===== src/rtl/keypad_number_entry_if.sv =====
// Keypad matrix pins and the converted-number result bus of keypad_number_entry.
interface keypad_number_entry_if #(
   parameter int DIGITS = 3,
   parameter int WIDTH  = 8
);
   localparam int CNT_W = $clog2(DIGITS + 1);

   logic [3:0]       row;
   logic [3:0]       col;
   logic [WIDTH-1:0] out;
   logic             out_valid;
   logic             overflow;
   logic             neg;
   logic             busy;
   logic [CNT_W-1:0] digit_count;

   modport slave  (input row, output col, out, out_valid, overflow, neg, busy, digit_count);
   modport master (output row, input col, out, out_valid, overflow, neg, busy, digit_count);
endinterface


===== src/rtl/keypad_number_entry.sv =====
// 4x4 keypad scanner with debounce, signed decimal entry buffer and
// serial BCD-to-binary conversion with saturation to a WIDTH-bit result.
module keypad_number_entry #(
   parameter int DIGITS   = 3,
   parameter int WIDTH    = 8,
   parameter int SCAN_DIV = 4,
   parameter int DEBOUNCE = 2
) (
   input logic                  clk,
   input logic                  reset,
   keypad_number_entry_if.slave kp
);
   localparam int CNT_W = $clog2(DIGITS + 1);
   localparam int DIV_W = $clog2(SCAN_DIV);
   localparam int DB_W  = $clog2(DEBOUNCE + 1);
   localparam int ACC_W = $clog2(10 ** DIGITS);

   localparam logic [DIV_W-1:0] DIV_LAST  = DIV_W'(SCAN_DIV - 1);
   localparam logic [DB_W-1:0]  DB_MAX    = DB_W'(DEBOUNCE);
   localparam logic [CNT_W-1:0] CNT_MAX   = CNT_W'(DIGITS);
   localparam logic [CNT_W-1:0] CONV_LAST = CNT_W'(DIGITS - 1);

   localparam logic [1:0] ENTRY = 2'd0;
   localparam logic [1:0] CONV  = 2'd1;
   localparam logic [1:0] OUT   = 2'd2;

   // key code is {row, col}
   localparam logic [3:0] K_A    = 4'h3;
   localparam logic [3:0] K_B    = 4'h7;
   localparam logic [3:0] K_STAR = 4'hC;
   localparam logic [3:0] K_ZERO = 4'hD;
   localparam logic [3:0] K_HASH = 4'hE;

   // ---------------- column scan ----------------
   logic [DIV_W-1:0] div_cnt;
   logic [1:0]       col_idx;
   logic             slot_end, frame_end;
   logic             fr_hit;
   logic [3:0]       fr_key;
   logic             row_any, cur_hit;
   logic [1:0]       row_first;
   logic [3:0]       cur_key;

   assign slot_end  = (div_cnt == DIV_LAST);
   assign frame_end = slot_end && (col_idx == 2'd3);
   assign kp.col    = ~(4'b0001 << col_idx);
   assign row_any   = (kp.row != 4'hF);

   always_comb begin
      row_first = 2'd0;
      for (int i = 3; i >= 0; i--)
         if (!kp.row[i]) row_first = 2'(i);
   end

   // frame result including the column being sampled right now
   assign cur_hit = fr_hit | row_any;
   assign cur_key = fr_hit ? fr_key : {row_first, col_idx};

   always_ff @(posedge clk or negedge reset) begin
      if (!reset) begin
         div_cnt <= '0;
         col_idx <= 2'd0;
         fr_hit  <= 1'b0;
         fr_key  <= 4'h0;
      end else if (slot_end) begin
         div_cnt <= '0;
         col_idx <= col_idx + 2'd1;
         if (frame_end) begin
            fr_hit <= 1'b0;
            fr_key <= 4'h0;
         end else if (!fr_hit && row_any) begin
            fr_hit <= 1'b1;
            fr_key <= {row_first, col_idx};
         end
      end else begin
         div_cnt <= div_cnt + DIV_W'(1);
      end
   end

   // ---------------- debounce ----------------
   logic [3:0]      db_key;
   logic [DB_W-1:0] db_cnt, db_cnt_nxt;
   logic            db_lock;
   logic            key_evt;
   logic [3:0]      evt_key;
   logic            db_same;

   assign db_same = (db_cnt != '0) && (cur_key == db_key);

   always_comb begin
      db_cnt_nxt = DB_W'(1);
      if (db_same) db_cnt_nxt = (db_cnt == DB_MAX) ? db_cnt : db_cnt + DB_W'(1);
   end

   // db_lock blocks auto-repeat until an empty frame is seen
   always_ff @(posedge clk or negedge reset) begin
      if (!reset) begin
         db_key  <= 4'h0;
         db_cnt  <= '0;
         db_lock <= 1'b0;
         key_evt <= 1'b0;
         evt_key <= 4'h0;
      end else begin
         key_evt <= 1'b0;
         if (frame_end) begin
            if (!cur_hit) begin
               db_cnt  <= '0;
               db_lock <= 1'b0;
            end else begin
               db_key <= cur_key;
               db_cnt <= db_cnt_nxt;
               if (db_cnt_nxt == DB_MAX && !db_lock) begin
                  key_evt <= 1'b1;
                  evt_key <= cur_key;
                  db_lock <= 1'b1;
               end
            end
         end
      end
   end

   // ---------------- entry / conversion ----------------
   logic [1:0]             state;
   logic [DIGITS-1:0][3:0] bcd;
   logic [CNT_W-1:0]       cnt, conv_idx;
   logic [ACC_W-1:0]       acc, acc_nxt;
   logic                   neg_r, ovf_r, vld_r;
   logic [WIDTH-1:0]       out_r, sat_out;
   logic                   sat_ov;
   logic                   is_digit;
   logic [3:0]             digit_val;
   logic [63:0]            mag, lim_pos;

   assign is_digit  = ((evt_key[3:2] != 2'd3) && (evt_key[1:0] != 2'd3)) || (evt_key == K_ZERO);
   assign digit_val = (evt_key == K_ZERO) ? 4'd0 :
                      {2'b00, evt_key[3:2]} * 4'd3 + {2'b00, evt_key[1:0]} + 4'd1;

   // slots beyond the entered count leave acc untouched
   assign acc_nxt = (conv_idx < cnt) ? acc * ACC_W'(10) + ACC_W'(bcd[conv_idx]) : acc;

   always_comb begin
      mag     = 64'(acc_nxt);
      lim_pos = (64'd1 << (WIDTH - 1)) - 64'd1;
      if (neg_r) begin
         sat_ov  = (mag > lim_pos + 64'd1);
         sat_out = sat_ov ? {1'b1, {(WIDTH-1){1'b0}}} : WIDTH'(64'd0 - mag);
      end else begin
         sat_ov  = (mag > lim_pos);
         sat_out = sat_ov ? WIDTH'(lim_pos) : WIDTH'(mag);
      end
   end

   always_ff @(posedge clk or negedge reset) begin
      if (!reset) begin
         state    <= ENTRY;
         bcd      <= '0;
         cnt      <= '0;
         neg_r    <= 1'b0;
         conv_idx <= '0;
         acc      <= '0;
         out_r    <= '0;
         ovf_r    <= 1'b0;
         vld_r    <= 1'b0;
      end else begin
         vld_r <= 1'b0;
         case (state)
            ENTRY: if (key_evt) begin
               if (is_digit) begin
                  if (cnt != CNT_MAX) begin
                     bcd[cnt] <= digit_val;
                     cnt      <= cnt + CNT_W'(1);
                  end
               end else if (evt_key == K_STAR) begin
                  neg_r <= ~neg_r;
               end else if (evt_key == K_A) begin
                  bcd   <= '0;
                  cnt   <= '0;
                  neg_r <= 1'b0;
               end else if (evt_key == K_B) begin
                  if (cnt != '0) cnt <= cnt - CNT_W'(1);
               end else if (evt_key == K_HASH) begin
                  state    <= CONV;
                  conv_idx <= '0;
                  acc      <= '0;
               end
            end
            CONV: begin
               acc      <= acc_nxt;
               conv_idx <= conv_idx + CNT_W'(1);
               if (conv_idx == CONV_LAST) begin
                  state <= OUT;
                  out_r <= sat_out;
                  ovf_r <= sat_ov;
                  vld_r <= 1'b1;
               end
            end
            OUT: begin
               state <= ENTRY;
               bcd   <= '0;
               cnt   <= '0;
               neg_r <= 1'b0;
            end
            default: state <= ENTRY;
         endcase
      end
   end

   assign kp.out         = out_r;
   assign kp.out_valid   = vld_r;
   assign kp.overflow    = ovf_r;
   assign kp.neg         = neg_r;
   assign kp.busy        = (state == CONV);
   assign kp.digit_count = cnt;
endmodule


===== src/flat_wrapper.sv =====
// flat-port wrapper written by rule: the top's interface ports become plain ports
module keypad_number_entry_flat 
#(
   parameter int DIGITS   = 3,
   parameter int WIDTH    = 8,
   parameter int SCAN_DIV = 4,
   parameter int DEBOUNCE = 2
)
  (clk, reset, kp_row, kp_col, kp_out, kp_out_valid, kp_overflow, kp_neg, kp_busy, kp_digit_count);
  keypad_number_entry_if #(.DIGITS(DIGITS), .WIDTH(WIDTH)) kp_i ();
  input logic clk;
  input logic reset;
  input wire logic [$bits(kp_i.row)-1:0] kp_row;
  output wire logic [$bits(kp_i.col)-1:0] kp_col;
  output wire logic [$bits(kp_i.out)-1:0] kp_out;
  output wire logic [$bits(kp_i.out_valid)-1:0] kp_out_valid;
  output wire logic [$bits(kp_i.overflow)-1:0] kp_overflow;
  output wire logic [$bits(kp_i.neg)-1:0] kp_neg;
  output wire logic [$bits(kp_i.busy)-1:0] kp_busy;
  output wire logic [$bits(kp_i.digit_count)-1:0] kp_digit_count;
  assign kp_i.row = kp_row;
  assign kp_col = kp_i.col;
  assign kp_out = kp_i.out;
  assign kp_out_valid = kp_i.out_valid;
  assign kp_overflow = kp_i.overflow;
  assign kp_neg = kp_i.neg;
  assign kp_busy = kp_i.busy;
  assign kp_digit_count = kp_i.digit_count;
  keypad_number_entry #(.DIGITS(DIGITS), .WIDTH(WIDTH), .SCAN_DIV(SCAN_DIV), .DEBOUNCE(DEBOUNCE)) u_core (.clk(clk), .reset(reset), .kp(kp_i));
endmodule

===== config.mk =====
export PLATFORM = ihp-sg13g2
export DESIGN_NAME = keypad_number_entry_flat
export DESIGN_NICKNAME = d
export VERILOG_FILES = /design/src/rtl/keypad_number_entry_if.sv /design/src/rtl/keypad_number_entry.sv /design/src/flat_wrapper.sv
export SDC_FILE = /design/constraint.sdc
export NUM_CORES = 1
export LEC_CHECK = 0
export ABC_AREA = 1
export BUFFER_PORTS_ARGS = -buffer_cell sg13g2_buf_2
export CAP_MARGIN = 20
export CORE_MARGIN = 20
export CORE_UTILIZATION = 44
export CTS_BUF_LIST = sg13g2_buf_4
export DETAILED_ROUTE_END_ITERATION = 8
export SETUP_SLACK_MARGIN = 0.05
export SLEW_MARGIN = 15
export SYNTH_ARGS = -nofsm -noshare
export SYNTH_HDL_FRONTEND = slang
export SYNTH_SLANG_ARGS = --single-unit

===== constraint.sdc =====
create_clock -name clk -period 1.7 [get_ports clk]
set_clock_uncertainty 0.15 [all_clocks]
set_input_delay 0.34 -clock clk [delete_from_list [all_inputs] [get_ports clk]]
set_output_delay 0.34 -clock clk [all_outputs]
set_load 0.02 [all_outputs]

===== ihp-sg13g2_excerpts/config.mk =====
# From ihp-sg13g2/config.mk (excerpt)
# The design's config.mk overrides what is set with ?=.
export DONT_USE_CELLS += \
sg13g2_lgcp_1 \
sg13g2_sighold \
sg13g2_slgcp_1 \
sg13g2_dfrbp_2
export MIN_ROUTING_LAYER    ?= Metal2
export MAX_ROUTING_LAYER    ?= Metal5

===== ihp-sg13g2_excerpts/tech.lef =====
# From ihp-sg13g2/lef/sg13g2_tech.lef (excerpt)
LAYER Metal1
  TYPE ROUTING ;
  DIRECTION HORIZONTAL ;
  PITCH 0.42 ;
  WIDTH 0.16 ;
END Metal1
LAYER Metal2
  TYPE ROUTING ;
  DIRECTION VERTICAL ;
  PITCH 0.48 ;
  WIDTH 0.20 ;
END Metal2
LAYER Metal3
  TYPE ROUTING ;
  DIRECTION HORIZONTAL ;
  PITCH 0.42 ;
  WIDTH 0.20 ;
END Metal3
LAYER Metal4
  TYPE ROUTING ;
  DIRECTION VERTICAL ;
  PITCH 0.48 ;
  WIDTH 0.20 ;
END Metal4
LAYER Metal5
  TYPE ROUTING ;
  DIRECTION HORIZONTAL ;
  PITCH 0.42 ;
  WIDTH 0.20 ;
END Metal5
# From ihp-sg13g2/lef/sg13g2_stdcell.lef (excerpt)
SITE CoreSite
  CLASS CORE ;
  SIZE 0.48 BY 3.78 ;
END CoreSite

===== ihp-sg13g2_excerpts/setRC.tcl =====
# From ihp-sg13g2/setRC.tcl (excerpt)
# kohm/um and pF/um, for estimates until the routed wires are extracted.
set_layer_rc -layer Metal2 -resistance 2.53519E-03 -capacitance 1.69121E-04
set_layer_rc -layer Metal3 -resistance 1.54329E-03 -capacitance 1.82832E-04
set_layer_rc -layer Metal4 -resistance 6.31424E-04 -capacitance 1.66454E-04
set_layer_rc -layer Metal5 -resistance 6.84051E-04 -capacitance 8.57431E-05
set_wire_rc -signal -resistance 2.07259E-03 -capacitance 1.73072E-04
set_wire_rc -clock -resistance 2.48603E-03 -capacitance 1.44812E-04

===== ihp-sg13g2_excerpts/cells.lib =====
/* Parts of the Liberty data used for synthesis and timing (excerpt, values as in the source).
   Cells: for some kinds of gate, the type with the most total area after synthesis. It also covers
   part of the worst setup path after synthesis. Some of that path's arcs have their delay table,
   with only the index points near the path's slews and loads. Of an arc's conditions, only those
   that set its delay on the path are kept. Everything else is left out. */
/* ihp-sg13g2/lib/sg13g2_stdcell_typ_1p20V_25C.lib */
library (sg13g2_stdcell_typ_1p20V_25C) {
  delay_model : table_lookup;
  capacitive_load_unit (1,pf);
  leakage_power_unit : "1pW";
  time_unit : "1ns";
  voltage_unit : "1V";
  input_threshold_pct_fall : 50;
  input_threshold_pct_rise : 50;
  nom_temperature : 25;
  nom_voltage : 1.2;
  output_threshold_pct_fall : 50;
  output_threshold_pct_rise : 50;
  slew_lower_threshold_pct_fall : 20;
  slew_lower_threshold_pct_rise : 20;
  slew_upper_threshold_pct_fall : 80;
  slew_upper_threshold_pct_rise : 80;
  operating_conditions (sg13g2_stdcell_typ_1p20V_25C) {
    process : 1;
    temperature : 25;
    voltage : 1.2;
  }
  lu_table_template (TIMING_DELAY_7x7ds1) {
    variable_1 : input_net_transition;
    variable_2 : total_output_net_capacitance;
  }
  cell (sg13g2_a21oi_1) {
    area : 9.072;
    pin (Y) {
      direction : "output";
      function : "!((A1*A2)+B1)";
      max_capacitance : 0.3;
      timing () {
        related_pin : "A1";
        timing_sense : negative_unate;
        timing_type : combinational;
        cell_fall (TIMING_DELAY_7x7ds1) {
          index_1 ("0.0186, 0.0966");
          index_2 ("0.001, 0.0234, 0.039");
          values ( \
            "0.0394872, 0.134277, 0.198303", \
            "0.0686326, 0.176287, 0.240891" \
          );
        }
      }
    }
    pin (A1) {
      direction : "input";
      capacitance : 0.00301392;
    }
    pin (A2) {
      direction : "input";
      capacitance : 0.00304949;
    }
    pin (B1) {
      direction : "input";
      capacitance : 0.00287829;
    }
  }
  cell (sg13g2_buf_8) {
    area : 23.5872;
    pin (X) {
      direction : "output";
      function : "A";
      max_capacitance : 2.4;
      timing () {
        related_pin : "A";
        timing_sense : positive_unate;
        timing_type : combinational;
        cell_fall (TIMING_DELAY_7x7ds1) {
          index_1 ("0.0186, 0.0966");
          index_2 ("0.001, 0.1872");
          values ( \
            "0.0630408, 0.128584", \
            "0.100198, 0.166951" \
          );
        }
      }
    }
    pin (A) {
      direction : "input";
      capacitance : 0.00856578;
    }
  }
  cell (sg13g2_dfrbpq_1) {
    area : 48.9888;
    cell_leakage_power : 510.516;
    pin (Q) {
      direction : "output";
      function : "IQ";
      max_capacitance : 0.3;
      timing () {
        related_pin : "CLK";
        timing_sense : non_unate;
        timing_type : rising_edge;
        cell_fall (TIMING_DELAY_7x7ds1) {
          index_1 ("0.0186, 0.0966, 0.174");
          index_2 ("0.001, 0.0234");
          values ( \
            "0.154285, 0.209118", \
            "0.191894, 0.246853", \
            "0.217177, 0.272107" \
          );
        }
      }
    }
    pin (CLK) {
      direction : "input";
      capacitance : 0.00276968;
    }
    pin (D) {
      direction : "input";
      capacitance : 0.00141962;
    }
    pin (RESET_B) {
      direction : "input";
      capacitance : 0.00508666;
    }
    ff (IQ,IQN) {
      clear : "RESET_B'";
      clocked_on : "CLK";
      next_state : "D";
    }
  }
  cell (sg13g2_nand2_1) {
    area : 7.2576;
    cell_leakage_power : 81.2456;
    pin (Y) {
      direction : "output";
      function : "!(A*B)";
      max_capacitance : 0.3;
    }
    pin (A) {
      direction : "input";
      capacitance : 0.00288593;
    }
    pin (B) {
      direction : "input";
      capacitance : 0.00297812;
    }
  }
  cell (sg13g2_nand2_2) {
    area : 10.8864;
    pin (Y) {
      direction : "output";
      function : "!(A*B)";
      max_capacitance : 0.6;
      timing () {
        related_pin : "A";
        timing_sense : negative_unate;
        timing_type : combinational;
        cell_fall (TIMING_DELAY_7x7ds1) {
          index_1 ("0.0186, 0.0966, 0.174");
          index_2 ("0.001, 0.0468");
          values ( \
            "0.027759, 0.128487", \
            "0.0486642, 0.169885", \
            "0.0604594, 0.205843" \
          );
        }
      }
    }
    pin (A) {
      direction : "input";
      capacitance : 0.00559162;
    }
    pin (B) {
      direction : "input";
      capacitance : 0.00571313;
    }
  }
  cell (sg13g2_nor2b_2) {
    area : 12.7008;
    pin (Y) {
      direction : "output";
      function : "!(A+!B_N)";
      max_capacitance : 0.6;
      timing () {
        related_pin : "A";
        timing_sense : negative_unate;
        timing_type : combinational;
        cell_fall (TIMING_DELAY_7x7ds1) {
          index_1 ("0.0186, 0.0966");
          index_2 ("0.001, 0.0468, 0.078");
          values ( \
            "0.0200522, 0.0762119, 0.112291", \
            "0.0392955, 0.122412, 0.161426" \
          );
        }
      }
    }
    pin (A) {
      direction : "input";
      capacitance : 0.00567165;
    }
    pin (B_N) {
      direction : "input";
      capacitance : 0.00268047;
    }
  }
  cell (sg13g2_o21ai_1) {
    area : 9.072;
    cell_leakage_power : 126.64;
    pin (Y) {
      direction : "output";
      function : "!((A1+A2)*B1)";
      max_capacitance : 0.3;
      timing () {
        related_pin : "A2";
        timing_sense : negative_unate;
        timing_type : combinational;
        cell_rise (TIMING_DELAY_7x7ds1) {
          index_1 ("0.0186, 0.0966, 0.174");
          index_2 ("0.001, 0.0234");
          values ( \
            "0.0584838, 0.216364", \
            "0.0878974, 0.251992", \
            "0.108542, 0.286795" \
          );
        }
      }
    }
    pin (A1) {
      direction : "input";
      capacitance : 0.00337155;
    }
    pin (A2) {
      direction : "input";
      capacitance : 0.0033406;
    }
    pin (B1) {
      direction : "input";
      capacitance : 0.00320963;
    }
  }
  cell (sg13g2_xor2_1) {
    area : 14.5152;
    pin (X) {
      direction : "output";
      function : "(A^B)";
      max_capacitance : 0.3;
      timing () {
        related_pin : "B";
        timing_sense : positive_unate;
        timing_type : combinational;
        when : "!A";
        cell_rise (TIMING_DELAY_7x7ds1) {
          index_1 ("0.0186, 0.0966");
          index_2 ("0.001, 0.0234");
          values ( \
            "0.0748588, 0.203347", \
            "0.106176, 0.236836" \
          );
        }
      }
    }
    pin (A) {
      direction : "input";
      capacitance : 0.00574527;
    }
    pin (B) {
      direction : "input";
      capacitance : 0.00513561;
    }
  }
}

# Use of the excerpt's cells after synthesis
[synth_cell_usage]
columns = ["cell", "count", "total_area_um2"]
rows = [
  ["dfrbpq_1", 60, 2939.3],
  ["nand2_1", 103, 747.5],
  ["o21ai_1", 66, 598.8],
  ["a21oi_1", 25, 226.8],
  ["xor2_1", 13, 188.7],
  ["nand2_2", 10, 108.9],
  ["buf_8", 2, 47.2],
  ["nor2b_2", 3, 38.1],
  ["types not in the excerpt (22)", 205, 1658.2],
  ["total", 487, 6553.5],
]

# Worst setup path after synthesis, arc by arc
# OpenSTA, ideal clock, no wires.
[synth_path_start]
path_kind = "reg-to-reg"
launch_clock_arrival_ns = 0.0000
[synth_arcs]
columns = ["cell", "arc", "edges", "input_slew_ns", "load_cap_pF", "cell_delay_ns", "out_arrival_ns"]
rows = [
  ["dfrbpq_1", "CLK -> Q", "rise -> fall", 0.0000, 0.0084, 0.1635, 0.1635],
  ["buf_8", "A -> X", "fall -> fall", 0.0358, 0.0263, 0.0802, 0.2436],
  ["nor2_2", "A -> Y", "fall -> rise", 0.0260, 0.0297, 0.1275, 0.3712],
  ["nand2_2", "A -> Y", "rise -> fall", 0.1395, 0.0055, 0.0684, 0.4395],
  ["nand2_2", "B -> Y", "fall -> rise", 0.0496, 0.0081, 0.0456, 0.4851],
  ["xor2_1", "B -> X", "rise -> rise", 0.0367, 0.0085, 0.1255, 0.6107],
  ["nor2b_2", "B_N -> Y", "rise -> rise", 0.1026, 0.0058, 0.1328, 0.7435],
  ["nor2b_2", "A -> Y", "rise -> fall", 0.0500, 0.0111, 0.0425, 0.7860],
  ["nor3_2", "C -> Y", "fall -> rise", 0.0353, 0.0131, 0.1064, 0.8924],
  ["nand2_2", "A -> Y", "rise -> fall", 0.1189, 0.0111, 0.0802, 0.9726],
  ["xnor2_1", "B -> Y", "fall -> rise", 0.0614, 0.0029, 0.0745, 1.0471],
  ["nand2_1", "A -> Y", "rise -> fall", 0.0614, 0.0031, 0.0525, 1.0996],
  ["o21ai_1", "B1 -> Y", "fall -> rise", 0.0446, 0.0154, 0.0884, 1.1880],
  ["nor2b_2", "B_N -> Y", "rise -> rise", 0.1906, 0.0115, 0.1772, 1.3652],
  ["nand2_2", "A -> Y", "rise -> fall", 0.0702, 0.0186, 0.0855, 1.4508],
  ["o21ai_1", "A2 -> Y", "fall -> rise", 0.0737, 0.0030, 0.0937, 1.5444],
  ["a21oi_1", "A1 -> Y", "rise -> fall", 0.0744, 0.0014, 0.0624, 1.6068],
]
[synth_capture]
arrival_time_ns = 1.6068
t_required_ns = 1.4251
path_slack_ns = -0.1817

==> impl_metrics.yaml <==
status:
  status: "finished, violations left"
  violations: "max-fanout violations, negative setup slack"
place:
  placed_area_mm2: 0.00746
  dpl.hpwl_um: 9850
  port_buffers: 23
  place_congestion: 0.492
  placed_cells: 609
  pre_cts_slack_ps: -355
floorplan:
  num_io_pins: 24
  n_tap_cell: 0
  fp-row-count: 31
  die_h_um: 162
  start_util: 0.461
  dieWidth_um: 162
  die_area_mm2: 0.0263
  core_area_mm2: 0.0142
drt:
  metal3WireLength_um: 5450
  metal4_length_um: 280
  top_layer: "Metal4"
  drc: 0
  vias: 3651
  vias_per_cell: 5.53
  dr.pass1.iters: 6
  wl_per_cell_um: 19.5
  wl_metal2_um: 7170
  first_iter_violations: 186
  antenna_left: 0
  routed_wl_um: 12900
cts:
  cts_buffers: 17
  clock_path_buffers: 2
  clock-sinks: 60
  root_buffer: "buf_4"
  cts_max_level: 4
  hold_buffers: 0
  cts_tree: "built"
  worstSkewPairLatency_ps: 290
  path_clk_slew_ps: 50
worst_setup_path:
  cpLargestDelayFamily: "simple AND/OR/NAND/NOR gates"
  crit_type: "flop to flop"
  crit_required_ps: 1700
  timing.rr.end: "u_core.kp.out[0]"
  path_buf_inv: 3
  r2r-start: "u_core.conv_idx[1]"
  slowest_delay_ps: 200
  cpMaxStageDelayCell: "dfrbpq_2"
  startpoint_type: "flop"
  path_max_fanout: 6
  cpMostUsedCell: "nand2_2"
  ff2ff_path_depth: 20
  crit_path_end_kind: "flop"
  cp.arrival_ps: 2060
  r2r_slack_ps: -360
  crit_chain: "inv_4 > nor2_2 > nand2_2 > nand2_2 > xor2_1 > nor2b_2 > nor2b_2 > nor3_2 > nand2_2 > buf_1 > nor2_2 > nand3_1 > nand3_1 > nand2_2 > nand2_2 > nor2b_2 > nand2_2 > buf_1 > nand2_2 > a22oi_1"
timing:
  grt_setup_unrepaired: "yes"
  hold_violations: 0
  drv_slew: 0
  relSlewSlack: 0.908
  fin_crit_sh: 1.21
  setup_viol: 14
  drv_fanout: 1
  max_freq_mhz: 486
  finalSetupTns_ps: -3370
  setup_ws_ps: -357
  worstMarginPinSlew_ps: 230
  min_period_ps: 2060
grt:
  grt_overflow: 0
  grt_max_degree: 17
  antenna_found_initial: 0
  grt_pass1_wl_um: 21200
  grtUsageTotal: 0.0691
  grt_pass1_vias: 3706
yosys:
  synth_nets: 493
  synthCells: 487
  ys_seq_area_frac: 0.449
  yosys_warnings: 1
  synth-seq-cells: 60
  synth.distinct_cells: 30
  syn_area_per_cell_um2: 13.5
  syn_area_mm2: 0.00655
final_layout:
  syn_to_final_growth_pct: 22.3
  mostFrequentLayoutCells: "buf_1, nand2_1, inv_1"
  finalInstanceArea_mm2: 0.00801
  nNetsFinal: 653
  drive_gt1_frac: 0.152
  layout_commonest_cell: "buf_1"
  diodes: 0
  final_core_util: 0.563
  layoutNonFillerInstCount: 660
pwr:
  ir_drop_v: 0.0153
  power_density_mw_per_mm2: 706
  p_leak_nw: 416
hold_path:
  worstHoldPathType: "input pin to async pin"
flow_run:
  cap_violations: 0
Yosys cell counts:
cell	number	area share
or2_1	1	0.0014
nand3_1	20	0.028
nor2b_1	2	0.0028
nor2_1	44	0.049
nand2_2	10	0.017
and2_1	4	0.0055
inv_1	70	0.058
a21oi_2	2	0.0044
nor3_2	1	0.0025
nand2b_1	10	0.014
dfrbpq_1	60	0.45
buf_1	6	0.0066
nand3b_1	2	0.0039
nor2b_2	3	0.0058
and3_1	1	0.0019
xnor2_1	15	0.033
nand4_1	6	0.010
nor3_1	3	0.0042
o21ai_1	66	0.091
buf_8	2	0.0072
nor4_1	1	0.0017
buf_2	3	0.0042
inv_4	1	0.0017
inv_2	3	0.0033
nor2_2	4	0.0066
xor2_1	13	0.029
a21oi_1	25	0.035
a22oi_1	3	0.0050
nand2_1	103	0.11
a21o_1	3	0.0058
metal layers:
layer   up-vias  global-route usage
Metal1     1927                   -
Metal2     1661               0.176
Metal3       63               0.108
Metal4        0                   0
Metal5        -                   0
cell type report:
class	instances	area [um^2]
Clock buffer	17	247
Clock inverter	15	81.6
Fill cell	848	6220
Inverter	74	421
Multi-Input combinational cell	342	3140
Sequential cell	60	2950
Timing Repair Buffer	152	1170
how the worst max path moves through the flow:
stage                  startpoint          endpoint  slack (ps)  depth (start not counted)
2_1_floorplan  u_core.conv_idx[0]  u_core.kp.out[5]        -170                         16
3_3_place_gp   u_core.conv_idx[1]  u_core.kp.out[2]        -240                         17
3_5_place_dp   u_core.conv_idx[0]  u_core.kp.out[4]        -360                         16
4_1_cts        u_core.conv_idx[1]  u_core.kp.out[4]        -350                         17
5_1_grt        u_core.conv_idx[1]  u_core.kp.out[4]        -530                         17
6_report       u_core.conv_idx[1]  u_core.kp.out[0]        -360                         20
per-stage QoR:
stage | total power (W) | hold WS (ps)
final | 0.00566 | 133
after floorplan | 0.00390 | 116
after CTS | 0.00561 | 128
after global placement | 0.00470 | 129
after global routing | 0.00602 | 122
after detailed placement | 0.00475 | 133
worst register-to-register path: cells and delay by family (launching register included):
| family | cells | stage delay (ps) |
|---|---|---|
| buffers and inverters | 3 | 210 |
| DFF | 1 | 200 |
| AOI/OAI and AO/OA | 1 | 80 |
| and+or+nand+nor | 15 | 1140 |
| xor gates and xnor gates | 1 | 140 |
sequential cells by signal (all words and copies together), names as in the netlist:
register and count:
u_core.kp.overflow 1, u_core.kp.out_valid 1, u_core.key_evt 1, u_core.db_lock 1, u_core.acc 10, u_core.kp.out 8
u_core.kp.neg 1, u_core.col_idx 2, u_core.evt_key 4, u_core.fr_key 4, u_core.kp.digit_count 2, u_core.conv_idx 2
u_core.db_cnt 2, u_core.state 2, u_core.fr_hit 1, u_core.bcd 12, u_core.div_cnt 2, u_core.db_key 4
cell families (layout without fill, tap and decap cells):
kind of cell    count (synthesis)  count (layout)  share of synthesized area
compound gates                 99              99                      0.141
xor+xnor                       28              28                     0.0620
buf+inv                        85             258                     0.0811
flops                          60              60                      0.449
simple gates                  215             215                      0.267
power by group:
group	internal, W	switching [W]
Sequential	0.00229	0.000131
Combinational	0.00104	0.00143
Clock	0.000390	0.000380
Total	0.00372	0.00194
repair_timing:
item,CTS,global route
gates cloned,0,0
endpoints found under the setup margin,15,33
resized for setup,5,22
setup buffers,12,8
pin swaps,9,16
hold endpoints to repair,0,0
(Power assumes the default switching activity.)
